===== src/rtl/bus_drvr_fifo_bank.sv =====
// Bank of independent show-ahead FIFOs, one per (bus bit, driver) channel, c = b*drvrs + d.
// Optional per-channel saturating dropped-push counters: define BUS_FIFO_DROP_CNT_EN.
module bus_drvr_fifo_bank #(
    parameter int pckg_sz = 16,
    parameter int drvrs   = 4,
    parameter int bits    = 1,
    parameter int depth   = 8,
    localparam int NCH    = bits * drvrs,
    localparam int CW     = $clog2(depth + 1)
) (
    input  logic                   clock,
    input  logic                   reset,
    input  logic [NCH-1:0]         tb_push,
    input  logic [NCH*pckg_sz-1:0] tb_data,
    input  logic [NCH-1:0]         pop,
    input  logic                   clr_flags,
    output logic [NCH-1:0]         pndng,
    output logic [NCH*pckg_sz-1:0] D_pop,
    output logic [NCH-1:0]         full,
    output logic [NCH*CW-1:0]      count,
    output logic [NCH-1:0]         ovf,
`ifdef BUS_FIFO_DROP_CNT_EN
    output logic [NCH-1:0]         udf,
    output logic [NCH*8-1:0]       drop_cnt
`else
    output logic [NCH-1:0]         udf
`endif
);

    localparam int PW = $clog2(depth);

    function automatic logic [PW-1:0] ptr_inc(input logic [PW-1:0] p);
        return (p == PW'(depth - 1)) ? '0 : p + 1'b1;
    endfunction

    for (genvar c = 0; c < NCH; c++) begin : g_ch
        logic [pckg_sz-1:0] mem [depth];
        logic [PW-1:0]      wr_ptr, rd_ptr;
        logic [CW-1:0]      cnt;
        logic               ovf_r, udf_r;
        logic               is_full, is_empty;
        logic               do_push, do_pop, ovf_ev, udf_ev;

        // A pop on a full FIFO frees the slot the same-cycle push needs.
        always_comb begin
            is_full  = (cnt == CW'(depth));
            is_empty = (cnt == '0);
            do_pop   = pop[c] && !is_empty;
            do_push  = tb_push[c] && (!is_full || do_pop);
            ovf_ev   = tb_push[c] && is_full && !pop[c];
            udf_ev   = pop[c] && is_empty;
        end

        always_ff @(posedge clock) begin
            if (reset) begin
                wr_ptr <= '0;
                rd_ptr <= '0;
                cnt    <= '0;
                ovf_r  <= 1'b0;
                udf_r  <= 1'b0;
            end else begin
                if (do_push) wr_ptr <= ptr_inc(wr_ptr);
                if (do_pop)  rd_ptr <= ptr_inc(rd_ptr);
                if (do_push && !do_pop)      cnt <= cnt + 1'b1;
                else if (do_pop && !do_push) cnt <= cnt - 1'b1;
                // A new event in the clearing cycle survives the clear.
                ovf_r <= (clr_flags ? 1'b0 : ovf_r) | ovf_ev;
                udf_r <= (clr_flags ? 1'b0 : udf_r) | udf_ev;
            end
        end

        // Storage carries no reset; the empty mask keeps D_pop defined.
        always_ff @(posedge clock) begin
            if (!reset && do_push) mem[wr_ptr] <= tb_data[c*pckg_sz +: pckg_sz];
        end

        assign pndng[c]                   = !is_empty;
        assign full[c]                    = is_full;
        assign count[c*CW +: CW]          = cnt;
        assign ovf[c]                     = ovf_r;
        assign udf[c]                     = udf_r;
        assign D_pop[c*pckg_sz +: pckg_sz] = is_empty ? '0 : mem[rd_ptr];

`ifdef BUS_FIFO_DROP_CNT_EN
        logic [7:0] drop;

        always_ff @(posedge clock) begin
            if (reset) begin
                drop <= '0;
            end else if (clr_flags) begin
                drop <= ovf_ev ? 8'd1 : 8'd0;
            end else if (ovf_ev && drop != 8'hFF) begin
                drop <= drop + 1'b1;
            end
        end

        assign drop_cnt[c*8 +: 8] = drop;
`endif
    end

endmodule


===== config.mk =====
export PLATFORM = asap7
export DESIGN_NAME = bus_drvr_fifo_bank
export DESIGN_NICKNAME = d
export VERILOG_FILES = /design/src/rtl/bus_drvr_fifo_bank.sv
export SDC_FILE = /design/constraint.sdc
export NUM_CORES = 1
export LEC_CHECK = 0
export BUFFER_PORTS_ARGS = -buffer_cell BUFx2_ASAP7_75t_R
export CAP_MARGIN = 20
export CORE_MARGIN = 0.5
export CORE_UTILIZATION = 40
export CORNER = BC
export DETAILED_ROUTE_END_ITERATION = 8
export PLACE_DENSITY = 0.66
export SETUP_SLACK_MARGIN = 2.0
export SLEW_MARGIN = 15
export SYNTH_ARGS = -nofsm -noshare
export SYNTH_HDL_FRONTEND = slang
export SYNTH_SLANG_ARGS = --single-unit

===== constraint.sdc =====
# times in ps, capacitances in fF
create_clock -name clock -period 413 [get_ports clock]
set_clock_uncertainty 15 [all_clocks]
set_input_delay 82.6 -clock clock [delete_from_list [all_inputs] [get_ports clock]]
set_output_delay 82.6 -clock clock [all_outputs]
set_load 1 [all_outputs]

Word-level counts from Yosys, hierarchy flattened
Memories as Yosys holds them, arrays and structs flattened. A register that Yosys moved wholly into a read port is not among the register bits.
Cells that the tools add are included.
- register bits: 48
- memory bits (writable): 512
- input bits: 75
- output and inout bits: 96
- word-level logic and storage cells: 169
- memories: 4
- add/sub/neg operators: 16
- equality and inequality tests: 12
- muxes and demuxes: 44
- bitwise operators: 8
- reduce and logical (&&, ||, !) cells: 65
- memories (name ; words ; bits a word ; read ports ; clocked after Yosys merged registers in ; write ports ; line ; text):
    g_ch[0].mem ; 8 ; 16 ; 1 ; 1 ; 1 ; 37 ; logic [pckg_sz-1:0] mem [depth];
    g_ch[1].mem ; 8 ; 16 ; 1 ; 1 ; 1 ; 37 ;
    g_ch[2].mem ; 8 ; 16 ; 1 ; 1 ; 1 ; 37 ;
    g_ch[3].mem ; 8 ; 16 ; 1 ; 1 ; 1 ; 37 ;
- operators by type and width (kind ; count):
    two-way mux 16 bit ; 4
    two-way mux 3 bit ; 16
    logical AND 1 bit ; 32
    two-way mux 4 bit ; 8
    adder 3 x 1 -> 3 bit (second input constant) ; 8
    == test 3 bit (second input constant) ; 8
    logical NOT 1 bit ; 21
    adder 4 x 1 -> 4 bit (second input constant) ; 4
    == test 4 bit (second input constant) ; 4
    logical NOT 4 bit ; 4
    two-way mux 1 bit ; 16
    subtractor 4 x 1 -> 4 bit (second input constant) ; 4
    OR 1 bit ; 8
    nonzero test 2 bit ; 4
    logical OR 1 bit ; 4

Depth between registers and ports, before layout
- depth in word-level cells: 9
- gate-level depth with buffers: 10
- depth with buffers taken out: 9

Worst setup path before layout
OpenSTA, ideal clock, no wires.
- kind: input-to-reg
- start point: input port pop[1]
- end point: register g_ch[1].cnt[2]
- setup time: 15.4 ps
- data arrival time: 229.6 ps
- required time: 382.6 ps
- setup slack: 153.0 ps
- stages on the path: 9
- path buffers: 0
- cell sequence: INVx1 AND2x2 AOI21x1 FAx1 INVx1 AND3x1 AO32x1 OR4x1 NAND2x1
- word-level cells in the longest chain between the ends: 6
- elaborated cells between the ends (all ways): 9
- classes of those cells: mux (1); reduce/logical (8)
- RTL lines (item ; line ; text):
    start: declaration ; 15 ; input logic [NCH-1:0] pop,
    logical AND 1 bit (*) ; 48 ; do_pop = pop[c] && !is_empty;
    logical OR 1 bit ; 49 ; do_push = tb_push[c] && (!is_full || do_pop);
    logical AND 1 bit ; 49 ;
    logical NOT 1 bit ; 65 ; else if (do_pop && !do_push) cnt <= cnt - 1'b1;
    logical AND 1 bit ; 65 ;
    nonzero test 2 bit (no line) ; - ;
    end signal: assignment ; 64 ; if (do_push && !do_pop) cnt <= cnt + 1'b1;
    end signal: assignment ; 65 ;
    end: declaration ; 39 ; logic [CW-1:0] cnt;
Mark *: on every way between the ends. The rest lies on a longest branch, timed or not.
A chain may end at the register's enable or synchronous reset.

==> results.tsv <==
stage	metric	value	unit
hold_path	HP Class	primary input to register	
routing	first-pass detailed-route iteration total	4	
routing	Antenna Nets Post-Route	0	
floorplan	vertical die dimension	32.0	um
synthesis	Yosys top cell by area	DFFHQNx1	
floorplan	Initial Util	40.4	%
global_routing	GRT Overall Usage	8.46	%
setup_path	CP cell instances	BUFx6f -> OA211x2 -> OR3x1 -> AND3x1 -> BUFx2	
global_routing	first-pass GRT wire length	11.4	mm
layout	NumNets Final	3173	
layout	most common cell after layout, fill and taps aside	DFFHQNx1	
routing	DR DRC count	0	
sta	pins over their slew limit	0	
setup_path	Setup CP Type	register to output port	
sta	setup violators final	0	
placed_design	dpl ws	99.7	ps
clock_network	CTS Buffer Depth	3	
layout	share of layout cells above drive strength 1	23.1	%
setup_path	family with the most delay on the worst path	flip-flops	
power_and_ir_drop	Leakage Power	0.263	uW
synthesis	Yosys warnings	1	
sta	minimum clock period	405	ps
layout	most frequent cells in the layout	DFFHQNx1, AO21x1, NOR2x1	
clock_network	PostCTS Resize Cnt	0	
status	status	finished clean	
clock_network	Skew-Pair Late Insertion Delay	72	ps
power_and_ir_drop	switching share of total power	29.1	%
synthesis	Post-Syn Area	384	um2
sta	TNS Setup	0	ps
synthesis	synthesized net count	3152	
setup_path	worst-path fanout max	47	
layout	fin cells	3406	
layout	fin util	42.7	%
power_and_ir_drop	sequential share of power	45.7	%
run	# Max-Cap Violations	0	
sta	RSZ-0062 raised after global routing	false	
routing	Initial DRC Count	529	
power_and_ir_drop	Clock power frac	24.6	%
floorplan	# IOs	171	
sta	max-slew headroom at the worst pin	50.9	%
synthesis	register bit total from synthesis	572	
clock_network	H-tree lvl count	2	
layout	post-route cell area	406	um2
floorplan	floorplan core area	952	um2
clock_network	CTS tree	done	
placed_design	hpwl dp	4.32	mm
floorplan	Placement Rows	114	
sta	Final period util	98.1	%
clock_network	CTS Buf Count	34	
sta	Fin. Hold Viols	0	
setup_path	critical path's largest stage delay	79	ps
sta	Max Freq	2470	MHz
placed_design	IO Port Bufs	170	
placed_design	DP Cell Count	3344	
power_and_ir_drop	PD cells	17500	nW/um2
power_and_ir_drop	Gate power share	29.7	%
setup_path	startpoint types	register	
global_routing	largest net degree at the start of global routing	48	
setup_path	Crit path buffers/inverters	2	
placed_design	RD Place Congestion	0.531	
global_routing	vias in the first global route	22000	
clock_network	clock net sink count	572	
synthesis	Post-Synthesis Cells	3073	
routing	DR vias/cell	7.28	
synthesis	Syn Area/Cell	0.125	um2
power_and_ir_drop	Pint	5030	uW
sta	Final WS setup	7.87	ps
layout	# diodes	0	
power_and_ir_drop	net load switching power	2070	uW
clock_network	CTS root buf	BUFx8	
sta	Worst-Margin Slew	157	ps
setup_path	Worst EP arrival	308	ps
layout	Area growth syn-to-layout	5.72	%
power_and_ir_drop	worst vdd ir	5.26	mV
setup_path	critical path's slowest cell	DFFHQNx3	
clock_network	number of post-CTS setup repair buffers	0	
synthesis	main area contributors after synthesis	DFFHQNx1, AO21x1, NOR2x1	
routing	DRT Wirelength	7.42	mm
routing	via count	24800	
synthesis	Synth top area share	43.4	%
placed_design	placed instance area	391	um2
global_routing	total grt overflow	0	
clock_network	Worst-path clk slew	15	ps
routing	WL/cell	2.18	um
synthesis	sequential area share after synthesis	43.4	%
floorplan	Horiz. Die Dim	32.0	um
clock_network	CTS Hold Bufs	0	
floorplan	Die ar.	1020	um2
setup_path	CP endpoint kind	output port	
setup_path	worst path required time	315	ps
synthesis	Yosys cell types	34	
-- cells by family (layout without fill, tap and decap cells) --
logic type	Yosys count	count (layout)	synth area share [%]
AND/OR/NAND/NOR	1074	1074	25.2
AO/OA/AOI/OAI	865	865	22.3
flip-flops	572	572	43.4
buffers and inverters	542	589	8.21
XOR/XNOR	16	16	0.668
adder cells (fa/ha/maj)	4	4	0.212
-- power by group through the flow --
stage	logic (uW)	clock network [uW]	registers, uW
after floorplan	1840	0	3250
after global placement	2100	0	3320
after detailed placement	2110	0	3320
after CTS	2120	1770	3250
after global routing	2220	1820	3270
final	2110	1750	3250
-- area by class of cell --
type / count / area (um2)
clock buffer: 57 / 14.4
clock inverter: 5 / 0.729
fill: 4725 / 546
inverter: 324 / 14.2
multi-input combinational: 1959 / 186
sequential: 572 / 167
tap: 286 / 8.34
timing repair buffer: 203 / 15.7
-- path summary, 6_finish.rpt --
path	start	end	slack, ps	cells after the start
setup / recovery	register	D_pop[36]	8	5
hold reg to reg	g_ch[1].rd_ptr[0]	register	29	2
setup reg to reg	g_ch[2].cnt[0]	g_ch[2].mem[1][9]	129	5
hold / removal	reset	g_ch[2].ovf_r	6	2
-- through the flow --
step	hold slack [ps]	power, uW
after global placement	31.4	5420
after floorplan	29.7	5090
after detailed placement	32.0	5420
final	6.13	7100
after global routing	2.38	7310
after CTS	0.799	7130
-- metal layers --
metal | GRT usage, % | up-vias | wire [um]
M4 | 1.88 | 165 | 555
M5 | 1.47 | 2 | 170
M7 | 0 | - | 0
M6 | 0 | 0 | 0
M1 | - | 10200 | -
M2 | 20.9 | 13600 | 3210
M3 | 16.9 | 902 | 3490
-- cell usage after synthesis --
library cell    n
AND4x2          4
AO21x2         30
OA22x2          4
XNOR2x2        11
NOR2x1        477
AOI21x1         4
AO32x1          3
NAND3x1         1
BUFx2         172
INVx1         320
AND3x4          9
OA211x2       264
OR3x1         138
AND2x2         36
DFFHQNx1      572
BUFx6f         13
INVx2           4
XOR2x2          5
AO22x1          1
OR4x1           4
NAND3x2         3
OAI22x1         5
OAI21x1         5
NAND2x1       283
FAx1            4
AO21x1        483
AND5x2          4
OR2x2          13
OR5x1           3
BUFx3          33
AO221x1         1
AND4x1          9
AND3x1         90
OA21x2         65
-- flip-flops by register name, summed over array words and instances, names as in the netlist, named ones only --
| register | cells |
|---|---|
| g_ch.cnt | 16 |
| g_ch.mem | 512 |
| g_ch.ovf_r | 4 |
| g_ch.rd_ptr | 12 |
| g_ch.udf_r | 4 |
| g_ch.wr_ptr | 12 |
Power figures use the tool's default switching activity.
